$ cat src/rtl/lif_neuron_array_pkg.sv
// ----------------------------------------------------------------------------
// lif_neuron_array_pkg
// Shared definitions for the leaky integrate-and-fire neuron array:
//   - state_e           : two-state update FSM encoding
//   - sat_max/sat_min   : saturation limits of a signed two's-complement word
//                         of a given width (valid for widths up to 31 bits)
// ----------------------------------------------------------------------------
package lif_neuron_array_pkg;

  typedef enum logic {
    ST_IDLE   = 1'b0,
    ST_UPDATE = 1'b1
  } state_e;

  // Largest value representable in a signed word of 'width' bits.
  function automatic int sat_max(input int width);
    return (1 << (width - 1)) - 1;
  endfunction

  // Smallest value representable in a signed word of 'width' bits.
  function automatic int sat_min(input int width);
    return -(1 << (width - 1));
  endfunction

endpackage

$ cat src/rtl/lif_neuron_array_sat_add_sub.sv
// ----------------------------------------------------------------------------
// sat_add_sub
// Combinational signed saturating adder/subtractor.
// Ports:
//   a_i   : signed operand A
//   b_i   : signed operand B
//   sub_i : 0 -> A + B, 1 -> A - B
//   y_o   : result clamped to [MIN, MAX] of a WIDTH-bit signed word
// ----------------------------------------------------------------------------
module sat_add_sub
  import lif_neuron_array_pkg::*;
#(
  parameter int WIDTH = 8
) (
  input  logic signed [WIDTH-1:0] a_i,
  input  logic signed [WIDTH-1:0] b_i,
  input  logic                    sub_i,
  output logic signed [WIDTH-1:0] y_o
);

  localparam logic signed [WIDTH-1:0] MAX_V = WIDTH'(sat_max(WIDTH));
  localparam logic signed [WIDTH-1:0] MIN_V = WIDTH'(sat_min(WIDTH));

  logic signed [WIDTH:0] a_ext;
  logic signed [WIDTH:0] b_ext;
  logic signed [WIDTH:0] raw;

  // One guard bit is enough: the exact sum/difference of two WIDTH-bit
  // values always fits in WIDTH+1 bits.
  assign a_ext = {a_i[WIDTH-1], a_i};
  assign b_ext = {b_i[WIDTH-1], b_i};

  always_comb begin
    raw = sub_i ? (a_ext - b_ext) : (a_ext + b_ext);
    // Overflow shows up as the guard bit disagreeing with the WIDTH-bit sign;
    // the guard bit then carries the true sign of the result.
    if (raw[WIDTH] != raw[WIDTH-1]) begin
      y_o = raw[WIDTH] ? MIN_V : MAX_V;
    end else begin
      y_o = raw[WIDTH-1:0];
    end
  end

endmodule

$ cat src/rtl/lif_neuron_array.sv
// ----------------------------------------------------------------------------
// lif_neuron_array
// Array of NEURONS leaky integrate-and-fire neurons sharing one update datapath.
// A request (index, current, threshold, leak shift, reset mode) is accepted in
// IDLE, evaluated in UPDATE, and its result is strobed one edge later.
// Ports:
//   clk, reset            : clock, asynchronous active-high reset
//   in_valid / in_ready   : request handshake (ready only in IDLE, clear low)
//   in_index              : target neuron
//   in_current            : signed input current
//   threshold             : signed firing threshold
//   leak_shift            : leak = v >>> leak_shift (0 disables leak)
//   reset_mode            : 0 = reset-to-zero, 1 = reset-by-subtraction on fire
//   clear                 : synchronous zeroing of all membranes, aborts UPDATE
//   out_valid             : one-cycle result strobe
//   out_index             : neuron of the result
//   spike                 : fire flag of the result
//   membrane_out          : pre-reset membrane potential of the result
// ----------------------------------------------------------------------------
module lif_neuron_array
  import lif_neuron_array_pkg::*;
#(
  parameter  int WIDTH   = 8,
  parameter  int NEURONS = 4,
  localparam int IDX_W   = (NEURONS > 1) ? $clog2(NEURONS) : 1
) (
  input  logic                    clk,
  input  logic                    reset,
  input  logic                    in_valid,
  output logic                    in_ready,
  input  logic [IDX_W-1:0]        in_index,
  input  logic signed [WIDTH-1:0] in_current,
  input  logic signed [WIDTH-1:0] threshold,
  input  logic [2:0]              leak_shift,
  input  logic                    reset_mode,
  input  logic                    clear,
  output logic                    out_valid,
  output logic [IDX_W-1:0]        out_index,
  output logic                    spike,
  output logic signed [WIDTH-1:0] membrane_out
);

  state_e                  state_q;
  logic [IDX_W-1:0]        idx_q;
  logic signed [WIDTH-1:0] cur_q;
  logic signed [WIDTH-1:0] thr_q;
  logic [2:0]              shift_q;
  logic                    mode_q;

  logic signed [WIDTH-1:0] mem_q [NEURONS];

  logic                    out_valid_q;
  logic [IDX_W-1:0]        out_index_q;
  logic                    spike_q;
  logic signed [WIDTH-1:0] membrane_out_q;

  logic                    in_range;
  logic signed [WIDTH-1:0] v_sel;
  logic signed [WIDTH-1:0] leaked;
  logic signed [WIDTH-1:0] sum;
  logic signed [WIDTH-1:0] diff;
  logic                    fire;
  logic signed [WIDTH-1:0] wb_d;

  assign in_ready = (state_q == ST_IDLE) && !clear;

  // Update datapath, evaluated from the latched request.
  // NOTE: every always_comb output gets a value on every path (defaults
  // first), otherwise synthesis infers a latch.
  always_comb begin
    in_range = (int'(idx_q) < NEURONS);
    v_sel    = '0;
    for (int i = 0; i < NEURONS; i++) begin
      if (int'(idx_q) == i) v_sel = mem_q[i];
    end
    // v - (v >>> s) shrinks |v| toward zero and never overflows.
    leaked = (shift_q == 3'd0) ? v_sel : (v_sel - (v_sel >>> shift_q));
    fire   = (sum >= thr_q);
    wb_d   = sum;
    if (fire) wb_d = mode_q ? diff : '0;
  end

  sat_add_sub #(.WIDTH(WIDTH)) u_leak_add (
    .a_i   (leaked),
    .b_i   (cur_q),
    .sub_i (1'b0),
    .y_o   (sum)
  );

  sat_add_sub #(.WIDTH(WIDTH)) u_thr_sub (
    .a_i   (sum),
    .b_i   (thr_q),
    .sub_i (1'b1),
    .y_o   (diff)
  );

  // FSM, request latches, membrane array and registered result.
  // NOTE: sequential state uses non-blocking assignments only, so every
  // register samples pre-edge values regardless of statement order.
  always_ff @(posedge clk or posedge reset) begin
    if (reset) begin
      state_q        <= ST_IDLE;
      idx_q          <= '0;
      cur_q          <= '0;
      thr_q          <= '0;
      shift_q        <= '0;
      mode_q         <= 1'b0;
      out_valid_q    <= 1'b0;
      out_index_q    <= '0;
      spike_q        <= 1'b0;
      membrane_out_q <= '0;
      // NOTE: the membranes are a small flop array, so they can and must be
      // reset here; a RAM macro could not be cleared in one edge.
      for (int i = 0; i < NEURONS; i++) mem_q[i] <= '0;
    end else begin
      out_valid_q <= 1'b0;
      if (clear) begin
        // Clear wins over everything, including an in-flight update.
        for (int i = 0; i < NEURONS; i++) mem_q[i] <= '0;
        state_q <= ST_IDLE;
      end else begin
        case (state_q)
          ST_IDLE: begin
            if (in_valid) begin
              idx_q   <= in_index;
              cur_q   <= in_current;
              thr_q   <= threshold;
              shift_q <= leak_shift;
              mode_q  <= reset_mode;
              state_q <= ST_UPDATE;
            end
          end
          ST_UPDATE: begin
            for (int i = 0; i < NEURONS; i++) begin
              if (in_range && (int'(idx_q) == i)) mem_q[i] <= wb_d;
            end
            out_valid_q    <= 1'b1;
            out_index_q    <= idx_q;
            spike_q        <= in_range && fire;
            membrane_out_q <= in_range ? sum : '0;
            state_q        <= ST_IDLE;
          end
          default: state_q <= ST_IDLE;
        endcase
      end
    end
  end

  assign out_valid    = out_valid_q;
  assign out_index    = out_index_q;
  assign spike        = spike_q;
  assign membrane_out = membrane_out_q;

endmodule

$ cat config.mk
export PLATFORM = ihp-sg13g2
export DESIGN_NAME = lif_neuron_array
export DESIGN_NICKNAME = d
export VERILOG_FILES = /design/src/rtl/lif_neuron_array_pkg.sv /design/src/rtl/lif_neuron_array_sat_add_sub.sv /design/src/rtl/lif_neuron_array.sv
export SDC_FILE = /design/constraint.sdc
export NUM_CORES = 1
export LEC_CHECK = 0
export BUFFER_PORTS_ARGS = -buffer_cell sg13g2_buf_2
export CAP_MARGIN = 20
export CORE_MARGIN = 18
export CORE_UTILIZATION = 50
export DETAILED_ROUTE_END_ITERATION = 6
export PLACE_DENSITY = 0.69
export SLEW_MARGIN = 5
export SYNTH_ARGS = -nofsm -noshare
export SYNTH_HDL_FRONTEND = slang
export SYNTH_SLANG_ARGS = --single-unit
$ cat constraint.sdc
create_clock -name clk -period 9.4 [get_ports clk]
set_clock_uncertainty 0.2 [all_clocks]
set_input_delay 1.88 -clock clk [delete_from_list [all_inputs] [get_ports clk]]
set_output_delay 1.88 -clock clk [all_outputs]
set_load 0.01 [all_outputs]
=== Word-level counts from Yosys, hierarchy flattened ===
Index checks and enable logic that the tools add are counted.

* Register bits: 67
* Bits of input ports: 26
* Word-level logic and storage cells: 63

* Add/subtract/negate cells: 3
* Order comparisons: 1
* Eq/ne operators: 5
* Shifts and indexed selects: 1
* Mux-type cells: 22
* Bitwise gates (word level): 2
* Reduce and logical (&&, ||, !) cells: 15

{| class="wikitable"
|+ Operators with widths
! kind !! count
|-
| two-way mux 8 bit || 15
|-
| two-way mux 32 bit || 2
|-
| AND reduction 2 bit || 5
|-
| nonzero test 2 bit || 5
|-
| adder 8 x 8 -> 9 bit || 1
|-
| subtractor 8 x 8 -> 9 bit || 1
|-
| >= comparator 8 bit || 1
|-
| >>> shifter 8 x 3 -> 8 bit || 1
|-
| subtractor 8 bit || 1
|-
| == test 2 bit (second input constant) || 2
|-
| two-way mux 1 bit || 4
|-
| zero test 3 bit || 1
|-
| AND reduction 3 bit || 1
|-
| == test 2 x 1 -> 1 bit (second input constant) || 1
|-
| zero test 2 bit || 1
|-
| != test 1 bit || 2
|-
| inverter 1 bit || 2
|-
| case mux 1 bit (2 select lines) || 1
|-
| logical AND 1 bit || 1
|-
| zero test 1 bit || 1
|}

=== Logic depth before layout (Yosys ltp) ===
Gate-level depths: netlist (run 1).

* Word-level depth: 19
* Mapped depth: 27
* Gate-level depth less buffers: 19

=== Cells and area by module ===
A second synthesis (run 1) with hierarchy kept.

* Cell total of the unflattened synthesis: 551
* Area, all modules: 8819.4 sq um

{| class="wikitable"
|+ By module, submodules not included
! module !! instances !! cells each !! area each (sq um) !! sequential area each (sq um)
|-
| lif_neuron_array || 1 || 365 || 6841.8 || 3282.2
|-
| sat_add_sub || 2 || 93 || 988.8 || 0.0
|}

=== Least setup slack after synthesis (run 1) ===
OpenSTA, ideal clock, no wires.

* Path type: input to output
* Start point: in clear
* End point: out in_ready
* Data arrival time: 2124 ps
* Required time: 7320 ps
* Setup slack: 5196 ps
* Stages: 2
* Cell sequence: buf_1 > nor2_1

* Longest elaborated chain between the ends: 2

{| class="wikitable"
|+ RTL lines
! what !! line !! source
|-
| start, declared || lif_neuron_array.sv:36 || <nowiki>input logic clear,</nowiki>
|-
| zero test 1 bit || lif_neuron_array.sv:65 || <nowiki>assign in_ready = (state_q == ST_IDLE) && !clear;</nowiki>
|-
| logical AND 1 bit || lif_neuron_array.sv:65 ||
|-
| end, declared || lif_neuron_array.sv:30 || <nowiki>output logic in_ready,</nowiki>
|}

No other way between the ends.

=== Worst setup path in the final report (run 1) ===
* Start point: reg idx_q[0]
* End point: reg mem_q[24] in the netlist's numbering

* Longest elaborated chain between the ends: 19

{| class="wikitable"
|+ RTL lines
! what !! line !! source
|-
| start, declared || lif_neuron_array.sv:44 || <nowiki>logic [IDX_W-1:0] idx_q;</nowiki>
|-
| start signal, assigned || lif_neuron_array.sv:125 || <nowiki>idx_q <= in_index;</nowiki>
|-
| zero test 2 bit || lif_neuron_array.sv:74, lif_neuron_array.sv:135 ||
|-
| two-way mux 8 bit (4 in series) || lif_neuron_array.sv:74 || <nowiki>if (int'(idx_q) == i) v_sel = mem_q[i];</nowiki>
|-
| >>> shifter 8 x 3 -> 8 bit || lif_neuron_array.sv:77 || <nowiki>leaked = (shift_q == 3'd0) ? v_sel : (v_sel - (v_sel >>> shift_q));</nowiki>
|-
| subtractor 8 bit || lif_neuron_array.sv:77 ||
|-
| two-way mux 8 bit || lif_neuron_array.sv:77 ||
|-
| adder 8 x 8 -> 9 bit || lif_neuron_array_sat_add_sub.sv:34 || <nowiki>raw = sub_i ? (a_ext - b_ext) : (a_ext + b_ext);</nowiki>
|-
| two-way mux 8 bit / != test 1 bit (equally long branches) || lif_neuron_array_sat_add_sub.sv:38, lif_neuron_array_sat_add_sub.sv:37 ||
|-
| two-way mux 8 bit || lif_neuron_array_sat_add_sub.sv:37 || <nowiki>if (raw[WIDTH] != raw[WIDTH-1]) begin</nowiki>
|-
| subtractor 8 x 8 -> 9 bit || lif_neuron_array_sat_add_sub.sv:34 ||
|-
| two-way mux 8 bit / != test 1 bit (equally long branches) || lif_neuron_array_sat_add_sub.sv:38, lif_neuron_array_sat_add_sub.sv:37 ||
|-
| two-way mux 8 bit || lif_neuron_array_sat_add_sub.sv:37 ||
|-
| two-way mux 8 bit (2 in series) || lif_neuron_array.sv:80 || <nowiki>if (fire) wb_d = mode_q ? diff : '0;</nowiki>
|-
| two-way mux 8 bit || lif_neuron_array.sv:135 || <nowiki>if (in_range && (int'(idx_q) == i)) mem_q[i] <= wb_d;</nowiki>
|-
| two-way mux 32 bit || lif_neuron_array.sv:122 || <nowiki>case (state_q)</nowiki>
|-
| two-way mux 32 bit || lif_neuron_array.sv:117 || <nowiki>if (clear) begin</nowiki>
|-
| end, declared || lif_neuron_array.sv:50 || <nowiki>logic signed [WIDTH-1:0] mem_q [NEURONS];</nowiki>
|}

Several ways; a longest one is shown, not always the timed one. The select of a mux whose other input is x is not followed.
A chain may end at the register's enable or synchronous reset.

==> impl_metrics.py, run 1 <==
metrics = {
    "routing": {
        "vias": 4739,
        "route.detailed.drc": 0,
        "drt_pass1_iterations": 5,
        "wire_per_inst_um": 27.87,
        "drtIter0Drc": 364,
        "vias_per_cell": 7.105,
        "drtAntennaViolNets": 0,
        "routed_wl_mm": 18.59,
    },
    "timing": {
        "final.setup.tns_ps": 0,
        "rsz0062_at_grt": "false",
        "drv_fanout": 1,
        "slew_violations": 0,
        "setup_viol": 0,
        "hold_ws_ps": 92.61,
        "period_needed_ps": 4928,
        "max_freq_ghz": 0.2029,
        "hold_viol": 0,
        "finalCritPeriodShare_pct": 52.42,
        "max_slew_margin_pct": 83.69,
        "max_slew.worst_pin.slew_ps": 409.0,
    },
    "layout": {
        "drive_above_1_share_pct": 9.445,
        "area_delta_synth_final_pct": 7.431,
        "stdcell_area_sq_um": 9941,
        "final_nets": 682,
        "diodes": 0,
    },
    "synth": {
        "yosysSeqAreaShare_pct": 35.47,
        "ys_ff_latch": 67,
        "avgSynthCellArea_sq_um": 15.50,
        "yosys_warnings": 1,
        "synth_cells": 597,
        "synth_cell_types": 37,
        "synthFlopType": "dfrbpq_1",
        "syn_area_sq_um": 9253,
        "synth_fp_nets": 623,
    },
    "floorplanning": {
        "dieHeight_um": 172.0,
        "nWellTaps": 0,
        "pin_count": 39,
        "coreArea_sq_um": 17910,
        "core.rowCount": 35,
        "die_w_um": 172.0,
        "die_area_sq_um": 29600,
        "start_util_pct": 51.67,
    },
    "cts": {
        "clk_latency_ps": 340,
        "numCtsBuffers": 17,
        "cts-resized-gates": 0,
        "cts_hold_buf": 0,
        "postCtsSetupBuffers": 0,
        "cts_tree": "done",
        "clockBufferDepth": 2,
        "h-tree-depth": 4,
        "ctsRootBufferMaster": "buf_4",
        "cts_num_sinks": 67,
        "clk_pin_slew_ps": 30,
    },
    "critical_path": {
        "rr_worst_depth": 22,
        "path_class": "reg2reg",
        "worst_setup_path_end_kind": "flip-flop",
        "worstSetupStartpointType": "flip-flop",
        "cp_data_required_time_ps": 9400,
        "path_max_fanout": 8,
        "crit_arrival_ps": 4930,
    },
    "global_routing": {
        "grt_pass1_wl_mm": 29.38,
        "overflow": 0,
        "grt_max_degree": 17,
        "grt.total_usage_pct": 8.647,
        "grt_pass1_vias": 4572,
        "antenna_found_initial": 0,
    },
    "outcome": {
        "violations": "fanout limit",
        "status": "complete, but fails checks",
    },
    "place": {
        "post-dp-hpwl_mm": 14.53,
        "gp_congestion": 0.4852,
        "portBuffers": 38,
        "place_area_sq_um": 9478,
    },
    "job": {
        "max_cap_violations": 0,
    },
    "min_path": {
        "hold_path_class": "reg2reg",
        "hold_path_depth": 2,
    },
}
logic make-up (layout without fill, tap and decap cells):
family	after synthesis	count (layout)	synth area share, %
AO/OA/AOI/OAI	144	144	16.88
XOR/XNOR	21	21	3.294
buffers and inverters	69	139	6.295
flip-flops	67	67	35.47
multiplexers	70	70	16.53
AND/OR/NAND/NOR	226	226	21.53
per-layer routing:
| layer | share of wire [%] | vias up | GRT usage (%) | wire length, um |
|---|---|---|---|---|
| Metal1 | - | 2341 | - | - |
| Metal2 | 51 | 2226 | 22.09 | 9561 |
| Metal3 | 44 | 170 | 13.34 | 8157 |
| Metal4 | 4.6 | 2 | 0.1234 | 862 |
| Metal5 | 0.043 | - | 0 | 8 |
sequential cells by signal, summed over array words and instances, names as in the netlist:
name / flops
out_valid: 1
shift_q: 3
idx_q: 2
spike: 1
membrane_out: 8
mode_q: 1
out_index: 2
cur_q: 8
state_q: 1
mem_q: 32
thr_q: 8
synthesized netlist by cell type (2+ instances only):
cell type,instances,area [sq um]
a21o_1,19,241.3
a21oi_1,40,362.9
a21oi_2,2,29.03
a221oi_1,26,377.4
a22oi_1,16,173.6
and2_1,19,172.4
and3_1,8,101.6
buf_1,22,159.7
buf_2,10,90.72
buf_4,4,58.06
buf_8,3,70.76
dfrbpq_1,67,3282
inv_1,29,157.9
mux2_1,57,1034
mux4_1,13,495.3
nand2_1,71,515.3
nand2b_1,8,72.58
nand3_1,19,172.4
nand3b_1,7,88.91
nand4_1,8,87.09
nor2_1,42,304.8
nor2_2,2,21.77
nor2b_1,8,72.58
nor3_1,9,81.65
nor4_1,6,65.32
o21ai_1,40,362.9
or2_1,7,63.50
or3_1,4,50.80
or4_1,4,58.06
xnor2_1,17,246.8
xor2_1,4,58.06
cells in the final DEF, fill, tap and decap left out, drive strengths merged:
cell type / n
nand2: 72
nand4: 8
or4: 4
a21o: 20
a221oi: 26
and4: 1
mux4: 13
o21ai: 40
nor2b: 8
xnor2: 17
buf: 97
nor2: 44
or3: 4
nand3: 19
nor3: 10
inv: 42
nor4: 7
mux2: 57
xor2: 4
nand3b: 7
or2: 7
and2: 19
dfrbpq: 67
nand2b: 8
a22oi: 16
and3: 8
a21oi: 42
metrics by stage:
stage | setup WS, ps | util [%] | cells
4_1_cts | 4583 | 55.51 | 667
2_1_floorplan | 5196 | - | 597
6_report | 4472 | 55.51 | 667
5_1_grt | 4078 | 55.51 | 667
3_3_place_gp | 4804 | 52.93 | 637
3_5_place_dp | 4626 | 52.93 | 637
final timing paths:
| check | startpoint | to | slack [ps] |
|---|---|---|---|
| min | membrane_out[6]$_DFFE_PP0P_ | membrane_out[6]$_DFFE_PP0P_ | 90 |
| max | idx_q[0]$_DFFE_PP0P_ | mem_q[24]$_DFFE_PP0P_ | 4470 |
| max in group asynchronous | reset | mem_q[27]$_DFFE_PP0P_ | 6550 |
| min reg2reg | membrane_out[6]$_DFFE_PP0P_ | membrane_out[6]$_DFFE_PP0P_ | 90 |
| min in group asynchronous | reset | thr_q[2]$_DFFE_PP0P_ | 1690 |
| max reg2reg | idx_q[0]$_DFFE_PP0P_ | mem_q[24]$_DFFE_PP0P_ | 4470 |
final cells by class:
| type | count | area [sq um] |
|---|---|---|
| clock inverter | 13 | 70.76 |
| sequential | 67 | 3282 |
| clock buffer | 17 | 391.9 |
| timing repair buffer | 80 | 649.6 |
| inverter | 29 | 157.9 |
| multi-input combinational | 461 | 5389 |
| fill | 1008 | 7967 |
worst max-delay path, stage by stage (launching register included):
cell	delay, ps
dfrbpq_1	360
buf_1	320
mux4_1	320
buf_1	160
and4_1	130
a221oi_1	160
a21o_1	180
and3_1	160
a22oi_1	110
o21ai_1	160
a221oi_1	120
o21ai_1	170
nand3_1	290
nand4_1	190
nand4_1	190
buf_1	200
or2_1	160
a21oi_1	150
a21oi_1	60
nor3_1	310
mux2_1	240
a221oi_1	300
a21oi_1	140
Power of run 1 is not shown: default switching activity piles up to over one toggle a cycle in this logic, so the estimate is an artifact.
==> run 2: changes to the inputs <==
==> constraint.sdc (replaced) <==
create_clock -name clk -period 5 [get_ports clk]
set_clock_uncertainty 0.2 [all_clocks]
set_input_delay 1 -clock clk [delete_from_list [all_inputs] [get_ports clk]]
set_output_delay 1 -clock clk [all_outputs]
set_load 0.01 [all_outputs]
==> run 2 against run 1 <==
Compared with the run above: the flow still finishes with violations (fanout limit); clock-buffer cell count is the same; die area did not move; critical endpoint is now mem_q[21]$_DFFE_PP0P_; first-iteration DRC count up 25%; worst setup slack got worse by 4100 ps; sequential share of layout area down 0.10 points; final cell count rose by 0.60%; routed wire length about the same; highest routed layer unchanged; global-route usage hardly changed.
==> impl_metrics.py, run 2 (synthesized netlist as in run 1, its figures left out) <==
metrics = {
    "layout": {
        "utilization_pct": 55.68,
        "fin_cells": 671,
        "final_common_cell": "nand2_1",
        "drive_above_1_share_pct": 9.538,
        "largest_reg_flops": 32,
        "diodes": 0,
        "final_nets": 686,
        "largest-register": "mem_q",
        "fill_cells": 1005,
        "area_delta_synth_final_pct": 7.765,
        "layout_common_cells": "nand2_1, dfrbpq_1, mux2_1",
    },
    "cts": {
        "postCtsSetupBuffers": 0,
        "clk_latency_ps": 330,
        "cts_tree": "done",
        "cts-resized-gates": 0,
        "cts_num_sinks": 67,
        "cts_hold_buf": 0,
        "numCtsBuffers": 17,
        "clk_pin_slew_ps": 40,
        "clockBufferDepth": 2,
        "ctsRootBufferMaster": "buf_4",
        "h-tree-depth": 4,
    },
    "min_path": {
        "hold_path_class": "reg2reg",
    },
    "routing": {
        "vias": 4717,
        "wire_per_inst_um": 27.70,
        "drt_pass1_iterations": 5,
        "routed_wl_mm": 18.59,
        "vias_per_cell": 7.030,
        "route.detailed.drc": 0,
        "drtIter0Drc": 454,
        "drtAntennaViolNets": 0,
    },
    "global_routing": {
        "overflow": 0,
        "grt_max_degree": 17,
        "grt_pass1_vias": 4605,
        "grt.total_usage_pct": 8.685,
        "grt_pass1_wl_mm": 29.45,
        "antenna_found_initial": 0,
    },
    "timing": {
        "finalCritPeriodShare_pct": 92.11,
        "final.setup.tns_ps": 0,
        "rsz0062_at_grt": "false",
        "hold_viol": 0,
        "period_needed_ps": 4605,
        "max_slew.worst_pin.slew_ps": 435.3,
        "slew_violations": 0,
        "max_freq_ghz": 0.2171,
        "max_slew_margin_pct": 82.64,
        "setup_viol": 0,
        "drv_fanout": 1,
    },
    "floorplanning": {
        "pin_count": 39,
        "nWellTaps": 0,
        "start_util_pct": 51.67,
        "coreArea_sq_um": 17910,
        "core.rowCount": 35,
        "die_w_um": 172.0,
        "dieHeight_um": 172.0,
        "die_area_sq_um": 29600,
    },
    "place": {
        "dp.cells": 637,
        "gp_congestion": 0.4897,
        "portBuffers": 38,
        "post-dp-hpwl_mm": 14.65,
    },
    "critical_path": {
        "cp_data_required_time_ps": 5000,
        "path_class": "reg2reg",
        "crit_arrival_ps": 4600,
        "path_max_fanout": 8,
        "worstSetupStartpointType": "flip-flop",
        "worst_setup_path_end_kind": "flip-flop",
    },
    "outcome": {
        "status": "complete, but fails checks",
        "violations": "fanout limit",
    },
    "job": {
        "max_cap_violations": 0,
    },
}
run 2: final timing paths:
path                       slack [ps]  depth (start not counted)                     endpoint                        start
setup / recovery                  390                         22        mem_q[21]$_DFFE_PP0P_         idx_q[0]$_DFFE_PP0P_
hold / removal                     90                          2  membrane_out[5]$_DFFE_PP0P_  membrane_out[5]$_DFFE_PP0P_
setup reg to reg                  390                         22        mem_q[21]$_DFFE_PP0P_         idx_q[0]$_DFFE_PP0P_
hold reg to reg                    90                          2  membrane_out[5]$_DFFE_PP0P_  membrane_out[5]$_DFFE_PP0P_
max in group asynchronous        3030                          5         mem_q[6]$_DFFE_PP0P_                        reset
min in group asynchronous         840                          2  membrane_out[5]$_DFFE_PP0P_                        reset
run 2: per-stage QoR:
stage	setup slack (ps)	hold slack [ps]	instance area, sq um
after CTS	345.7	92.18	9941
after detailed placement	380.0	81.41	9478
after floorplan	1387	71.77	9253
after global routing	42.37	115.7	9972
final	394.7	89.82	9972
after global placement	513.5	76.22	9478
run 2: routing by layer:
metal / share of wire [%] / vias to the layer above / GRT usage, % / routed length, um
Metal2: 51 / 2196 / 21.50 / 9512
Metal1: - / 2349 / - / -
Metal4: 5.2 / 3 / 0.4781 / 966
Metal5: 0.075 / - / 0 / 14
Metal3: 44 / 169 / 13.66 / 8094
run 2: final cells by class:
class	count	area (sq um)	area share, %
multi-input cells	461	5389	54.04
flip-flops and latches	67	3282	32.91
clock inverters	13	70.76	0.7096
inverters	29	157.9	1.583
repair buffers	84	680.4	6.823
clock buffers	17	391.9	3.930
run 2: worst max-delay path: stages, from the launching register on:
cell and delay [ps]:
dfrbpq_1 310, buf_1 310, mux4_1 370, mux2_1 140
a221oi_1 210, a21o_2 190, a21oi_1 100, a21oi_1 110
mux2_1 230, a221oi_1 220, o21ai_1 130, nand3_1 150
nand4_1 260, a22oi_1 130, buf_2 130, nand2b_1 90
buf_1 150, and2_1 130, a21o_1 130, a21o_1 190
nor3_2 100, a221oi_1 330, a21oi_1 150
Power of run 2 is left out for the same reason.
==> run 3: changes to the inputs <==
--- a/config.mk
+++ b/config.mk
@@ -7,10 +7,12 @@
 export LEC_CHECK = 0
 export BUFFER_PORTS_ARGS = -buffer_cell sg13g2_buf_2
 export CAP_MARGIN = 20
+export CELL_PAD_IN_SITES_DETAIL_PLACEMENT = 1
+export CELL_PAD_IN_SITES_GLOBAL_PLACEMENT = 1
 export CORE_MARGIN = 18
-export CORE_UTILIZATION = 50
+export CORE_UTILIZATION = 49
 export DETAILED_ROUTE_END_ITERATION = 6
-export PLACE_DENSITY = 0.69
+export PLACE_DENSITY_LB_ADDON = 0.1
 export SLEW_MARGIN = 5
 export SYNTH_ARGS = -nofsm -noshare
 export SYNTH_HDL_FRONTEND = slang
==> run 3 against run 2 <==
Compared with the run above: the flow still finishes with violations (fanout limit); core utilization fell by 2.1 points; clock-buffer cell count did not move; worst hold slack got worse by 3.8 ps; worst setup slack got worse by 96 ps; maximum frequency fell by 2.0%; critical path type unchanged; non-clock buffer count rose by 1; global-route usage rose by 0.54 points.
==> impl_metrics.py, run 3 (synthesized netlist as in run 1, its figures left out) <==
metrics = {
    "routing": {
        "vias": 4635,
        "drtAntennaViolNets": 0,
        "route.detailed.drc": 0,
        "routed_wl_mm": 20.20,
        "wire_per_inst_um": 30.06,
        "drtIter0Drc": 226,
        "drt_pass1_iterations": 4,
        "vias_per_cell": 6.897,
    },
    "floorplanning": {
        "coreArea_sq_um": 18620,
        "nWellTaps": 0,
        "pin_count": 39,
        "start_util_pct": 49.71,
        "core.rowCount": 36,
        "die_area_sq_um": 30070,
        "dieHeight_um": 173.4,
        "die_w_um": 173.4,
    },
    "global_routing": {
        "antenna_found_initial": 0,
        "grt_pass1_vias": 4803,
        "grt.total_usage_pct": 9.224,
        "overflow": 0,
        "grt_pass1_wl_mm": 32.36,
        "grt_max_degree": 17,
    },
    "layout": {
        "area_delta_synth_final_pct": 7.863,
        "fin_cells": 672,
        "largest-register": "mem_q",
        "largest_reg_flops": 32,
        "diodes": 0,
        "layout_common_cells": "nand2_1, dfrbpq_1, mux2_1",
        "stdcell_area_sq_um": 9981,
        "utilization_pct": 53.62,
        "drive_above_1_share_pct": 9.673,
        "final_nets": 687,
        "final_common_cell": "nand2_1",
    },
    "critical_path": {
        "path_class": "reg2reg",
        "worstSetupStartpointType": "flip-flop",
        "path_max_fanout": 8,
        "crit_arrival_ps": 4700,
        "cp_data_required_time_ps": 4990,
        "worst_setup_path_end_kind": "flip-flop",
    },
    "place": {
        "gp_congestion": 0.4688,
        "post-dp-hpwl_mm": 16.34,
        "place_area_sq_um": 9497,
        "portBuffers": 38,
        "dp.cells": 639,
    },
    "cts": {
        "cts-resized-gates": 0,
        "clk_latency_ps": 330,
        "numCtsBuffers": 17,
        "h-tree-depth": 4,
        "cts_num_sinks": 67,
        "clockBufferDepth": 2,
        "clk_pin_slew_ps": 30,
        "ctsRootBufferMaster": "buf_4",
        "cts_tree": "done",
    },
    "timing": {
        "max_freq_ghz": 0.2127,
        "max_slew.worst_pin.slew_ps": 389.4,
        "finalCritPeriodShare_pct": 94.02,
        "hold_ws_ps": 86.07,
        "period_needed_ps": 4701,
        "hold_viol": 0,
        "slew_violations": 0,
        "max_slew_margin_pct": 84.47,
        "setup_viol": 0,
        "drv_fanout": 1,
    },
    "outcome": {
        "status": "complete, but fails checks",
        "violations": "fanout limit",
    },
    "job": {
        "max_cap_violations": 0,
    },
    "min_path": {
        "hold_path_class": "reg2reg",
    },
}
run 3: critical path, stage by stage (launching register included):
cell      delay, ps
dfrbpq_1        290
buf_2           210
buf_1           170
mux4_1          240
nor3_1           60
or4_1           230
a21o_2          170
a21oi_1         130
mux2_1          220
nor3_1          150
a221oi_1         90
o21ai_1         170
nand3_1         270
buf_1           150
nand3_1         100
a22oi_1         100
buf_1           140
nand2b_1        140
buf_1           150
nand3_1          90
a21oi_1          70
nor3_1          300
mux2_1          240
a221oi_1        340
a21oi_1         140
run 3: metrics by stage:
stage	worst slack (ps)	TNS (ps)
2_1_floorplan	1387	0
3_3_place_gp	529.3	0
3_5_place_dp	293.9	0
4_1_cts	287.5	0
5_1_grt	-62.98	-465.6
6_report	298.8	0
run 3: layer usage:
layer   vias up  wire [um]  track usage, %
Metal5        -          0               0
Metal4        0        520         0.01493
Metal3       84       8707           14.05
Metal2     2191      10970           24.03
Metal1     2360          -               -
run 3: repair_timing:
action | in CTS | in global routing
endpoints found under the setup margin | 0 | 14
setup buffers | 0 | 3
hold buffers | 0 | 0
run 3: area by class of cell:
class                           instances  area [sq um]
Fill cell                            1325          8635
Multi-Input combinational cell        461          5389
Sequential cell                        67          3282
Timing Repair Buffer                   85         689.5
Clock buffer                           17         391.9
Inverter                               29         157.9
Clock inverter                         13         70.76
run 3: path summary, 6_finish.rpt:
| kind | cells past startpoint | end | startpoint | slack [ps] |
|---|---|---|---|---|
| max in group asynchronous | 5 | cur_q[5]$_DFFE_PP0P_ | reset | 2960 |
| max | 24 | mem_q[16]$_DFFE_PP0P_ | idx_q[0]$_DFFE_PP0P_ | 300 |
| min reg2reg | 2 | membrane_out[6]$_DFFE_PP0P_ | membrane_out[6]$_DFFE_PP0P_ | 90 |
| min | 2 | membrane_out[6]$_DFFE_PP0P_ | membrane_out[6]$_DFFE_PP0P_ | 90 |
| min in group asynchronous | 2 | state_q$_DFF_PP0_ | reset | 810 |
| max reg2reg | 24 | mem_q[16]$_DFFE_PP0P_ | idx_q[0]$_DFFE_PP0P_ | 300 |
Power of run 3 is left out for the same reason.
